<file path="config.mk">
export PLATFORM = ihp-sg13g2
export DESIGN_NAME = cmp_red_seq_flat
export DESIGN_NICKNAME = d
export VERILOG_FILES = /design/src/rtl/cmp_red_seq_pkg.sv /design/src/rtl/cmp_red_seq_if.sv /design/src/rtl/cmp_red_seq_com.sv /design/src/rtl/cmp_red_seq.sv /design/src/flat_wrapper.sv
export SDC_FILE = /design/constraint.sdc
export NUM_CORES = 1
export LEC_CHECK = 0
export BUFFER_PORTS_ARGS = -buffer_cell sg13g2_buf_2
export CORE_ASPECT_RATIO = 0.6
export CORE_MARGIN = 18
export CORE_UTILIZATION = 45
export DETAILED_ROUTE_END_ITERATION = 16
export PLACE_DENSITY = 0.72
export SETUP_SLACK_MARGIN = 0.02
export SYNTH_ARGS = -nofsm -noshare
export SYNTH_HDL_FRONTEND = slang
export SYNTH_HIERARCHICAL = 1
export SYNTH_SLANG_ARGS = --single-unit
</file>
<file path="constraint.sdc">
create_clock -name module_clk_i -period 2.1 [get_ports module_clk_i]
set_input_delay 0.105 -clock module_clk_i [delete_from_list [all_inputs] [get_ports module_clk_i]]
set_output_delay 0.105 -clock module_clk_i [all_outputs]
set_load 0.1 [all_outputs]
</file>
<file path="src/rtl/cmp_red_seq_pkg.sv">
// Shared types, opcode constants and helpers for the min/max reduction sequencer.
package cmp_red_seq_pkg;

   // Low bit of the 7-bit ocode: integer (0) versus floating-point (1) datapath.
   localparam logic INT = 1'b0;

   // funct6 encodings; the vector-vector and reduction forms share one code.
   localparam logic [5:0] F6_VMINU_VREDMINU  = 6'b000100;
   localparam logic [5:0] F6_VMIN_VREDMIN    = 6'b000101;
   localparam logic [5:0] F6_VMAXU_VREDMAXU  = 6'b000110;
   localparam logic [5:0] F6_VMAX_VREDMAX    = 6'b000111;
   localparam logic [5:0] F6_VMSEQ_VMANDNOT  = 6'b011000;

   localparam logic [6:0] OC_VREDMINU = {F6_VMINU_VREDMINU, INT};
   localparam logic [6:0] OC_VREDMIN  = {F6_VMIN_VREDMIN, INT};
   localparam logic [6:0] OC_VREDMAXU = {F6_VMAXU_VREDMAXU, INT};
   localparam logic [6:0] OC_VREDMAX  = {F6_VMAX_VREDMAX, INT};
   localparam logic [6:0] OC_VMSEQ    = {F6_VMSEQ_VMANDNOT, INT};

   typedef enum logic [1:0] {
      IDLE = 2'd0,
      RUN  = 2'd1,
      DONE = 2'd2
   } red_state_t;

   // Observation struct: sequencer state and whether the comparator last picked the element.
   typedef struct packed {
      red_state_t state;
      logic       took_b;
   } red_dbg_t;

   // True only for the four integer min/max reductions the sequencer can run.
   function automatic logic is_red_op(input logic [6:0] ocode);
      return (ocode == OC_VREDMIN)  || (ocode == OC_VREDMINU) ||
             (ocode == OC_VREDMAX)  || (ocode == OC_VREDMAXU);
   endfunction

endpackage

</file>
<file path="src/rtl/cmp_red_seq_if.sv">
// Issue/lane-side bundle for the reduction sequencer.
// Element stream: a beat transfers on a rising clock edge where elem_valid_i and
// elem_ready_o are both high; the source holds data/mask stable while valid is high
// and not yet accepted, and the sink may hold ready low for any number of cycles.
interface cmp_red_seq_if #(
   parameter int DATA_WIDTH = 32,
   parameter int CNT_W      = 7
);
   logic                  start_i;
   logic [6:0]            ocode_i;
   logic [CNT_W-1:0]      vl_i;
   logic [DATA_WIDTH-1:0] init_i;
   logic                  elem_valid_i;
   logic                  elem_ready_o;
   logic [DATA_WIDTH-1:0] elem_data_i;
   logic                  elem_mask_i;
   logic                  busy_o;
   logic                  done_o;
   logic                  err_o;
   logic [DATA_WIDTH-1:0] result_o;

   modport master (
      output start_i, ocode_i, vl_i, init_i, elem_valid_i, elem_data_i, elem_mask_i,
      input  elem_ready_o, busy_o, done_o, err_o, result_o
   );

   modport slave (
      input  start_i, ocode_i, vl_i, init_i, elem_valid_i, elem_data_i, elem_mask_i,
      output elem_ready_o, busy_o, done_o, err_o, result_o
   );
endinterface

</file>
<file path="src/rtl/cmp_red_seq_com.sv">
// COM: integer min/max comparator. Result is combinational so the caller can fold it
// into an accumulator in the same cycle; a registered flag records the last choice.
module cmp_red_seq_com
   import cmp_red_seq_pkg::*;
#(
   parameter int DATA_WIDTH = 32
) (
   input  logic                  module_clk_i,
   input  logic                  rst_i,
   input  logic                  en_i,
   input  logic [DATA_WIDTH-1:0] a_i,
   input  logic [DATA_WIDTH-1:0] b_i,
   input  logic [6:0]            ocode_i,
   output logic [DATA_WIDTH-1:0] result_o,
   output logic                  took_b_o
);
   logic is_max;
   logic is_signed;
   logic op_ok;
   logic b_lt_a;
   logic b_gt_a;
   logic take_b;

   // Decode the operation and pick a or b; a passes through when disabled or unknown.
   always_comb begin
      is_max    = 1'b0;
      is_signed = 1'b0;
      op_ok     = 1'b1;
      case (ocode_i)
         OC_VREDMIN:  is_signed = 1'b1;
         OC_VREDMINU: is_signed = 1'b0;
         OC_VREDMAX:  begin is_max = 1'b1; is_signed = 1'b1; end
         OC_VREDMAXU: is_max = 1'b1;
         default:     op_ok = 1'b0;
      endcase
      if (is_signed) begin
         b_lt_a = $signed(b_i) < $signed(a_i);
         b_gt_a = $signed(b_i) > $signed(a_i);
      end else begin
         b_lt_a = b_i < a_i;
         b_gt_a = b_i > a_i;
      end
      take_b   = en_i & op_ok & (is_max ? b_gt_a : b_lt_a);
      result_o = take_b ? b_i : a_i;
   end

   // Remember whether the most recent enabled compare selected the b operand.
   always_ff @(posedge module_clk_i or posedge rst_i) begin
      if (rst_i) begin
         took_b_o <= 1'b0;
      end else if (en_i) begin
         took_b_o <= take_b;
      end
   end
endmodule

</file>
<file path="src/rtl/cmp_red_seq.sv">
// Min/max reduction sequencer: seeds an accumulator with vs1[0], folds one vs2 element
// per accepted beat through COM, and returns the scalar with a one-cycle done pulse.
module cmp_red_seq
   import cmp_red_seq_pkg::*;
#(
   parameter int DATA_WIDTH = 32,
   parameter int MAX_VL     = 64,
   parameter int CNT_W      = $clog2(MAX_VL + 1)
) (
   input  logic         module_clk_i,
   input  logic         rst_i,
   cmp_red_seq_if.slave bus,
   output red_dbg_t     dbg_o
);
   red_state_t            state;
   logic [6:0]            ocode_q;
   logic [CNT_W-1:0]      vl_q;
   logic [CNT_W-1:0]      cnt;
   logic [CNT_W-1:0]      vl_clamped;
   logic [DATA_WIDTH-1:0] acc;
   logic [DATA_WIDTH-1:0] acc_next;
   logic [DATA_WIDTH-1:0] com_result;
   logic [DATA_WIDTH-1:0] result_q;
   logic                  busy_q;
   logic                  done_q;
   logic                  err_q;
   logic                  ready_q;
   logic                  hs;
   logic                  com_en;
   logic                  com_took_b;

   // Requests above MAX_VL run exactly MAX_VL elements.
   assign vl_clamped = (bus.vl_i > CNT_W'(MAX_VL)) ? CNT_W'(MAX_VL) : bus.vl_i;
   assign hs         = bus.elem_valid_i & ready_q;
   assign com_en     = (state == RUN);
   // Masked-off elements are consumed but leave the accumulator untouched.
   assign acc_next   = bus.elem_mask_i ? com_result : acc;

   cmp_red_seq_com #(
      .DATA_WIDTH (DATA_WIDTH)
   ) u_com (
      .module_clk_i (module_clk_i),
      .rst_i        (rst_i),
      .en_i         (com_en),
      .a_i          (acc),
      .b_i          (bus.elem_data_i),
      .ocode_i      (ocode_q),
      .result_o     (com_result),
      .took_b_o     (com_took_b)
   );

   // Sequencer FSM with all visible outputs registered alongside the state.
   always_ff @(posedge module_clk_i or posedge rst_i) begin
      if (rst_i) begin
         state    <= IDLE;
         ocode_q  <= '0;
         vl_q     <= '0;
         cnt      <= '0;
         acc      <= '0;
         result_q <= '0;
         busy_q   <= 1'b0;
         done_q   <= 1'b0;
         err_q    <= 1'b0;
         ready_q  <= 1'b0;
      end else begin
         done_q <= 1'b0;
         err_q  <= 1'b0;
         case (state)
            IDLE: begin
               if (bus.start_i) begin
                  ocode_q <= bus.ocode_i;
                  vl_q    <= vl_clamped;
                  acc     <= bus.init_i;
                  cnt     <= '0;
                  if (!is_red_op(bus.ocode_i)) begin
                     state    <= DONE;
                     done_q   <= 1'b1;
                     err_q    <= 1'b1;
                     result_q <= bus.init_i;
                  end else if (vl_clamped == '0) begin
                     state    <= DONE;
                     done_q   <= 1'b1;
                     result_q <= bus.init_i;
                  end else begin
                     state   <= RUN;
                     busy_q  <= 1'b1;
                     ready_q <= 1'b1;
                  end
               end
            end
            RUN: begin
               if (hs) begin
                  acc <= acc_next;
                  cnt <= cnt + CNT_W'(1);
                  if (cnt == vl_q - CNT_W'(1)) begin
                     state    <= DONE;
                     busy_q   <= 1'b0;
                     ready_q  <= 1'b0;
                     done_q   <= 1'b1;
                     result_q <= acc_next;
                  end
               end
            end
            DONE: begin
               state <= IDLE;
            end
            default: begin
               state   <= IDLE;
               busy_q  <= 1'b0;
               ready_q <= 1'b0;
            end
         endcase
      end
   end

   assign bus.busy_o       = busy_q;
   assign bus.done_o       = done_q;
   assign bus.err_o        = err_q;
   assign bus.elem_ready_o = ready_q;
   assign bus.result_o     = result_q;
   assign dbg_o.state      = state;
   assign dbg_o.took_b     = com_took_b;
endmodule
</file>
<file path="src/flat_wrapper.sv">
// flat-port wrapper written by rule: the top's interface ports become plain ports
module cmp_red_seq_flat import cmp_red_seq_pkg::*;
#(
   parameter int DATA_WIDTH = 32,
   parameter int MAX_VL     = 64,
   parameter int CNT_W      = $clog2(MAX_VL + 1)
)
  (module_clk_i, rst_i, dbg_o, bus_start_i, bus_ocode_i, bus_vl_i, bus_init_i, bus_elem_valid_i, bus_elem_data_i, bus_elem_mask_i, bus_elem_ready_o, bus_busy_o, bus_done_o, bus_err_o, bus_result_o);
  cmp_red_seq_if #(.DATA_WIDTH(DATA_WIDTH), .CNT_W(CNT_W)) bus_i ();
  input  logic module_clk_i;
  input  logic rst_i;
  output red_dbg_t dbg_o;
  input wire logic [$bits(bus_i.start_i)-1:0] bus_start_i;
  input wire logic [$bits(bus_i.ocode_i)-1:0] bus_ocode_i;
  input wire logic [$bits(bus_i.vl_i)-1:0] bus_vl_i;
  input wire logic [$bits(bus_i.init_i)-1:0] bus_init_i;
  input wire logic [$bits(bus_i.elem_valid_i)-1:0] bus_elem_valid_i;
  input wire logic [$bits(bus_i.elem_data_i)-1:0] bus_elem_data_i;
  input wire logic [$bits(bus_i.elem_mask_i)-1:0] bus_elem_mask_i;
  output wire logic [$bits(bus_i.elem_ready_o)-1:0] bus_elem_ready_o;
  output wire logic [$bits(bus_i.busy_o)-1:0] bus_busy_o;
  output wire logic [$bits(bus_i.done_o)-1:0] bus_done_o;
  output wire logic [$bits(bus_i.err_o)-1:0] bus_err_o;
  output wire logic [$bits(bus_i.result_o)-1:0] bus_result_o;
  assign bus_i.start_i = bus_start_i;
  assign bus_i.ocode_i = bus_ocode_i;
  assign bus_i.vl_i = bus_vl_i;
  assign bus_i.init_i = bus_init_i;
  assign bus_i.elem_valid_i = bus_elem_valid_i;
  assign bus_i.elem_data_i = bus_elem_data_i;
  assign bus_i.elem_mask_i = bus_elem_mask_i;
  assign bus_elem_ready_o = bus_i.elem_ready_o;
  assign bus_busy_o = bus_i.busy_o;
  assign bus_done_o = bus_i.done_o;
  assign bus_err_o = bus_i.err_o;
  assign bus_result_o = bus_i.result_o;
  cmp_red_seq #(.DATA_WIDTH(DATA_WIDTH), .MAX_VL(MAX_VL), .CNT_W(CNT_W)) u_core (.module_clk_i(module_clk_i), .rst_i(rst_i), .bus(bus_i), .dbg_o(dbg_o));
endmodule
</file>
==> out/metrics.yaml, run 1 <==
route:
  routed_wl_mm: 26.6
  vias: 5926
  drt_pass1_iterations: 4
  drcViolationCount: 0
  ant_nets: 0
  viasPerCell: 6.20
  wl_metal4_mm: 1.05
  drt-initial-drc-count: 379
  routed-wl-metal3_mm: 11.9
  wl_per_cell_um: 27.9
  wl_metal2_mm: 13.7
critical_path:
  worst-path-buf-inv: 4
  slowest_delay_ns: 0.20
  cp-start-kind: "flip-flop"
  critPathMaxFanout: 6
  critPathCaptureType: "flip-flop"
  crit_family: "compound AO/OA/AOI/OAI gates"
  worstPathArrival_ns: 2.63
  crit_chain: "xor2_1 > nor4_2 > buf_2 > nand4_1 > nor4_2 > buf_2 > o21ai_1 > nand3_1 > a22oi_1 > a221oi_1 > o21ai_1 > buf_8 > buf_16 > mux2_1 > a21oi_2 > o21ai_1 > mux2_1"
  reg2reg_depth: 17
  crit_slowest_cell: "o21ai_1"
  path_depth: 17
  path_class: "reg -> reg"
  crit_top_cell: "o21ai_1"
  cp_data_required_time_ns: 2.27
outcome:
  violations: "fanout limit, setup timing"
  status: "finished, violations left"
min_path:
  min_path_cells: 2
  min_path_type: "in -> reg"
finish:
  seq_area_um2: 4470
  nets: 1036
  layout_common_cells: "141 x buf_1, 138 x buf_2, 98 x mux2_1, 86 x dfrbpq_1, 66 x o21ai_1"
  drive_above_1_share_pct: 22.1
  area_growth_pct: 27.7
  final_util_pct: 59.7
  diodes: 0
  design_area_um2: 14100
  fillers: 1236
  multi_input_area_um2: 6090
  final_common_cell: "buf_1"
pwr:
  peakVddDrop_mv: 12.9
  power_density_nw_per_um2: 503
  p_leak_nw: 700
  p_total_mw: 7.10
yosys:
  syn_avg_cell_area_um2: 16.5
  ys_seq_area_share_pct: 40.3
  yosys_warnings: 5
  synth-seq-cells: 91
  ys_types: 34
  synth_nets: 755
  synthFlopType: "dfrbpq_1"
  synth_area_um2: 11100
  netlist_instances: 672
placed_design:
  globalplace.congestion: 0.515
  dpl_cell_area_um2: 12800
  place_ws_ns: -0.336
  port_buffers: 121
  dp.final_hpwl_mm: 20.6
die:
  core.rowCount: 31
  die_w_um: 238
  coreArea_um2: 23700
  start_util_pct: 46.7
  dieArea_um2: 37500
  taps: 0
  ios: 122
  die_h_um: 157
timing:
  period_share_pct: 117
  timing.hold.ws_ns: 0.0272
  finalMaxSlewViolations: 0
  max_slew_margin_pct: 86.2
  setup_viol: 64
  period_minus_slack_ns: 2.46
  hold_viol: 0
  max_freq_mhz: 407
  worstMarginPinSlew_ns: 0.346
  clock_skew_ns: 0.00358
  rsz0062_at_grt: "yes"
  setup_slack_ns: -0.359
  drv_fanout: 1
clocking:
  clkTransAtPathRegs_ns: 0.03
  cts-root-buf: "buf_8"
  clk_latency_ns: 0.30
  numCtsBuffers: 17
  htreeDepth: 4
  cts_tree: "built"
  cts.sinks: 91
  clk_path_buf_depth: 2
global_route:
  grt_pass1_wl_mm: 40.8
  grt_overflow: 0
  antenna_found_initial: 0
  grt_pass1_vias: 6100
  grt_max_degree: 17
  grt_usage_pct: 9.30
job:
  maxCapViolations: 0
==> routing by layer <==
| layer | share of wire [%] | vias up | GRT usage [%] |
|---|---|---|---|
| Metal5 | 0.064 | - | 0 |
| Metal4 | 3.9 | 5 | 0.314 |
| Metal1 | - | 2972 | - |
| Metal3 | 45 | 214 | 15.0 |
| Metal2 | 51 | 2735 | 23.0 |
==> what timing repair did <==
action | 4_1_cts | 5_1_grt
pin swaps | 16 | 32
resized for setup | 6 | 35
endpoints found under the setup margin | 64 | 64
setup buffers | 5 | 4
cloned | 0 | 0
endpoints found under the hold margin | 12 | 0
hold buffers | 12 | 0
==> sequential cells by signal (all words and copies together), names as in the netlist <==
signal / cells
u_core/u_com/took_b_o: 1
u_core/bus.result_o: 32
u_core/acc: 32
u_core/state: 2
u_core/bus.done_o: 1
u_core/ocode_q: 7
u_core/bus.err_o: 1
u_core/bus.elem_ready_o: 1
u_core/cnt: 7
u_core/vl_q: 7
==> power breakdown <==
group          internal (mW)  switching [mW]
Clock                   1.15           0.551
Sequential              2.85           0.190
Combinational          0.901            1.46
==> logic make-up (layout without fill, tap and decap cells) <==
group                     count (synthesis)  after routing  synth area share [%]
AOI/OAI and AO/OA                       129            129                  11.4
xor gates and xnor gates                 31             31                  4.07
buffers and inverters                    66            350                  6.33
DFF                                      91             91                  40.3
muxes                                   106            106                  17.5
and+or+nand+nor                         249            249                  20.4
==> final cells by class <==
| class | count | area share, % |
|---|---|---|
| multi-input combinational | 515 | 43.1 |
| sequential | 91 | 31.6 |
| clock buffer | 17 | 5.30 |
| timing repair buffer | 297 | 18.6 |
| clock inverter | 5 | 0.193 |
| inverter | 31 | 1.19 |
==> synthesized netlist by cell type (all sizes together), types with 6 or more instances <==
master  count  area share [%]
mux2      106              18
dfrbpq     91              40
o21ai      66             5.4
nor2b      63             5.2
nand2      55             3.6
a21oi      43             3.5
nand2b     36             3.0
buf        35             4.8
inv        31             1.5
nor2       29             1.9
xor2       20             2.6
a221oi     13             1.7
nor4       13             1.6
nand4      11             1.1
nor3       11            0.97
xnor2      11             1.4
nand3       9            0.74
and2        6            0.49
==> worst paths after layout <==
check / startpoint / slack (ns) / end
setup / recovery: u_core/acc[9] / -0.36 / u_core/acc[21]
hold / removal: bus_ocode_i[3] / 0.03 / u_core/ocode_q[3]
setup reg to reg: u_core/acc[9] / -0.36 / u_core/acc[21]
hold reg to reg: u_core/u_com/took_b_o / 0.30 / u_core/u_com/took_b_o
max in group asynchronous: rst_i / 0.98 / u_core/acc[17]
min in group asynchronous: rst_i / 0.39 / u_core/u_com/took_b_o
==> stage by stage <==
stage | setup TNS, ns | cells
after global placement | -15.58 | 913
final | -18.03 | 956
after global routing | -26.43 | 956
after detailed placement | -17.36 | 913
after CTS | -13.66 | 952
after floorplan | 0 | 672
Note: power is estimated with default switching activity, not from simulation.
==> run 2: changes to the inputs <==
- PLACE_DENSITY: 0.72 -> 0.77
- clock period: 2.1 -> 2.7 ns (I/O delays scaled with it)
==> out/metrics.yaml, run 2 (synthesis gave the netlist of run 1 again) <==
outcome:
  status: "finished, violations left"
  violations: "fanout limit"
finish:
  multi_input_area_um2: 5970  # -2.1%
  nets: 925  # -11%
  final_util_pct: 54.8  # -4.9 points
  area_growth_pct: 17.3
  layout_common_cells: "129 x buf_2, 98 x mux2_1, 89 x dfrbpq_1, 66 x o21ai_1, 63 x nor2b_1"
  diodes: 0  # unchanged
  seq_area_um2: 4460  # -0.12%
  drive_above_1_share_pct: 20.2  # -1.8 points
  final_common_cell: "buf_2"
  fillers: 1298  # +5.0%
global_route:
  grt_pass1_wl_mm: 35.5  # -13%
  grt_overflow: 0  # unchanged
  grt_pass1_vias: 5524  # -9.4%
  grt_usage_pct: 8.07  # -1.2 points
  antenna_found_initial: 0  # unchanged
  grt_max_degree: 17  # unchanged
placed_design:
  port_buffers: 121  # unchanged
  globalplace.congestion: 0.510  # -0.97%
  place_ws_ns: 0.0497  # +0.385 ns
  dp.final_hpwl_mm: 17.9  # -13%
pwr:
  power.switching_mw: 1.59  # -27%
  internal_power_mw: 3.72  # -24%
  pwr-share-clk_pct: 24.7  # +0.8 points
  p_seq_share_pct: 45.5  # +2.6 points
  peakVddDrop_mv: 5.88  # -54%
  power_density_nw_per_um2: 409  # -19%
  p_leak_nw: 756  # +8.0%
  switching_share_pct: 30.0  # -0.93 points
  combPwrFrac_pct: 29.8  # -3.4 points
timing:
  hold_viol: 0  # unchanged
  finalMaxSlewViolations: 0  # unchanged
  drv_fanout: 1  # unchanged
  clock_skew_ns: 0.0113  # +0.00775 ns
  setup_viol: 0  # -100%
  rsz0062_at_grt: "no"
  period_minus_slack_ns: 2.50  # +0.0455 ns
  period_share_pct: 92.7  # -24 points
  fin_setup_tns_ns: 0  # +18.03 ns
  max_freq_mhz: 399  # -1.8%
  worstMarginPinSlew_ns: 0.336  # -0.0107 ns
  max_slew_margin_pct: 86.6  # +0.43 points
  setup_slack_ns: 0.196  # +0.555 ns
route:
  drt_pass1_iterations: 4  # unchanged
  routed_wl_mm: 22.7  # -15%
  wl_per_cell_um: 26.9  # -3.5%
  viasPerCell: 6.09  # -1.7%
  ant_nets: 0  # unchanged
  drcViolationCount: 0  # unchanged
  routed-wl-metal3_mm: 10.7  # -10%
  vias: 5147  # -13%
  drt-initial-drc-count: 351  # -7.4%
  wl_metal2_mm: 11.3  # -17%
  wl_metal4_um: 727  # -31%
clocking:
  cts_tree: "built"
  numCtsBuffers: 17  # unchanged
  htreeDepth: 4  # unchanged
  clk_path_buf_depth: 2  # unchanged
  cts-root-buf: "buf_8"
  clk_latency_ns: 0.30  # about the same
  clkTransAtPathRegs_ns: 0.03  # about the same
  cts.sinks: 91  # unchanged
critical_path:
  crit_slowest_cell: "dfrbpq_1"
  path_depth: 16  # -1
  crit_family: "simple AND/OR/NAND/NOR gates"
  worst-path-buf-inv: 3  # -1
  slowest_delay_ns: 0.23  # +0.03 ns
  crit_chain: "xor2_1 > nor4_2 > nand4_1 > buf_2 > nor3_1 > nand2_1 > nor3_2 > a22oi_1 > and3_1 > o21ai_1 > buf_2 > buf_4 > mux2_1 > a21oi_1 > o21ai_1 > mux2_1"
  cp_data_required_time_ns: 2.88  # +0.61 ns
  path_class: "reg -> reg"
  critPathCaptureType: "flip-flop"
  cp-start-kind: "flip-flop"
  worstPathArrival_ns: 2.68  # +0.05 ns
  reg2reg_depth: 16  # -1
  critPathMaxFanout: 8  # +2
die:
  die_w_um: 238  # unchanged
  die_h_um: 157  # unchanged
  coreArea_um2: 23700  # unchanged
  start_util_pct: 46.7  # unchanged
  dieArea_um2: 37500  # unchanged
  core.rowCount: 31  # unchanged
  ios: 122  # unchanged
  taps: 0  # unchanged
min_path:
  min_path_cells: 3  # +1
  min_path_type: "in -> reg"
job:
  maxCapViolations: 0  # unchanged
[run 2: cell types whose count changed in the layout (fill, tap and decap cells not counted), sizes merged]
cell / change
buf: -100
dlygate4sd3: -11
[run 2: worst reg2reg max path, stage by stage (launching register included)]
cell	delay (ns)
dfrbpq_1	0.23
xor2_1	0.13
nor4_2	0.21
nand4_1	0.15
buf_2	0.13
nor3_1	0.14
nand2_1	0.11
nor3_2	0.10
a22oi_1	0.10
and3_1	0.10
o21ai_1	0.15
buf_2	0.16
buf_4	0.15
mux2_1	0.17
a21oi_1	0.11
o21ai_1	0.13
mux2_1	0.14
[run 2: timing repair]
item	in CTS	in global routing
endpoints found under the hold margin	1	0
setup buffers	0	7
hold buffers	1	0
setup endpoints to repair	2	48
pin swaps	0	12
resized for setup	1	12
[run 2: worst paths after layout]
path                                         start                      end  slack (ns)
min reg2reg                u_core/bus.result_o[18]  u_core/bus.result_o[18]        0.31
min                                    bus_vl_i[1]           u_core/vl_q[1]        0.03
max in group asynchronous                    rst_i  u_core/bus.result_o[21]        1.77
min in group asynchronous                    rst_i    u_core/u_com/took_b_o        0.05
max reg2reg                         u_core/acc[30]  u_core/bus.result_o[21]        0.20
max                                 u_core/acc[30]  u_core/bus.result_o[21]        0.20
[run 2: final cells by class]
cell class              count  area share [%]
multi-input cells         515            46.0
flip-flops and latches     91            34.4
repair buffers            186            12.4
clock buffers              17            5.77
inverters                  31            1.30
clock inverters             5           0.210
[run 2: metrics by stage]
| step | power, mW | cells | instance area (µm²) | hold slack, ns |
|---|---|---|---|---|
| after floorplan | 3.67 | 672 | 11100 | 0.238 |
| after global placement | 3.97 | 815 | 12000 | 0.309 |
| after detailed placement | 3.99 | 815 | 12000 | 0.309 |
| after CTS | 5.32 | 838 | 12900 | 0.00526 |
| after global routing | 5.53 | 845 | 13000 | 0.0115 |
| final | 5.31 | 845 | 13000 | 0.0300 |
[run 2: power by group through the flow]
stage                     Sequential [mW]  Combinational, mW  Clock, mW
after detailed placement             2.43               1.56          0
final                                2.42               1.58       1.31
after global placement               2.42               1.55          0
after floorplan                      2.88              0.786          0
after CTS                            2.42               1.58       1.33
after global routing                 2.46               1.69       1.38
[run 2: per-layer routing]
metal	up-vias	track usage, %	part of all wire (%)
Metal4	0	0.555	3.2
Metal3	79	13.8	47
Metal1	2748	-	-
Metal5	-	0	0
Metal2	2320	18.6	50
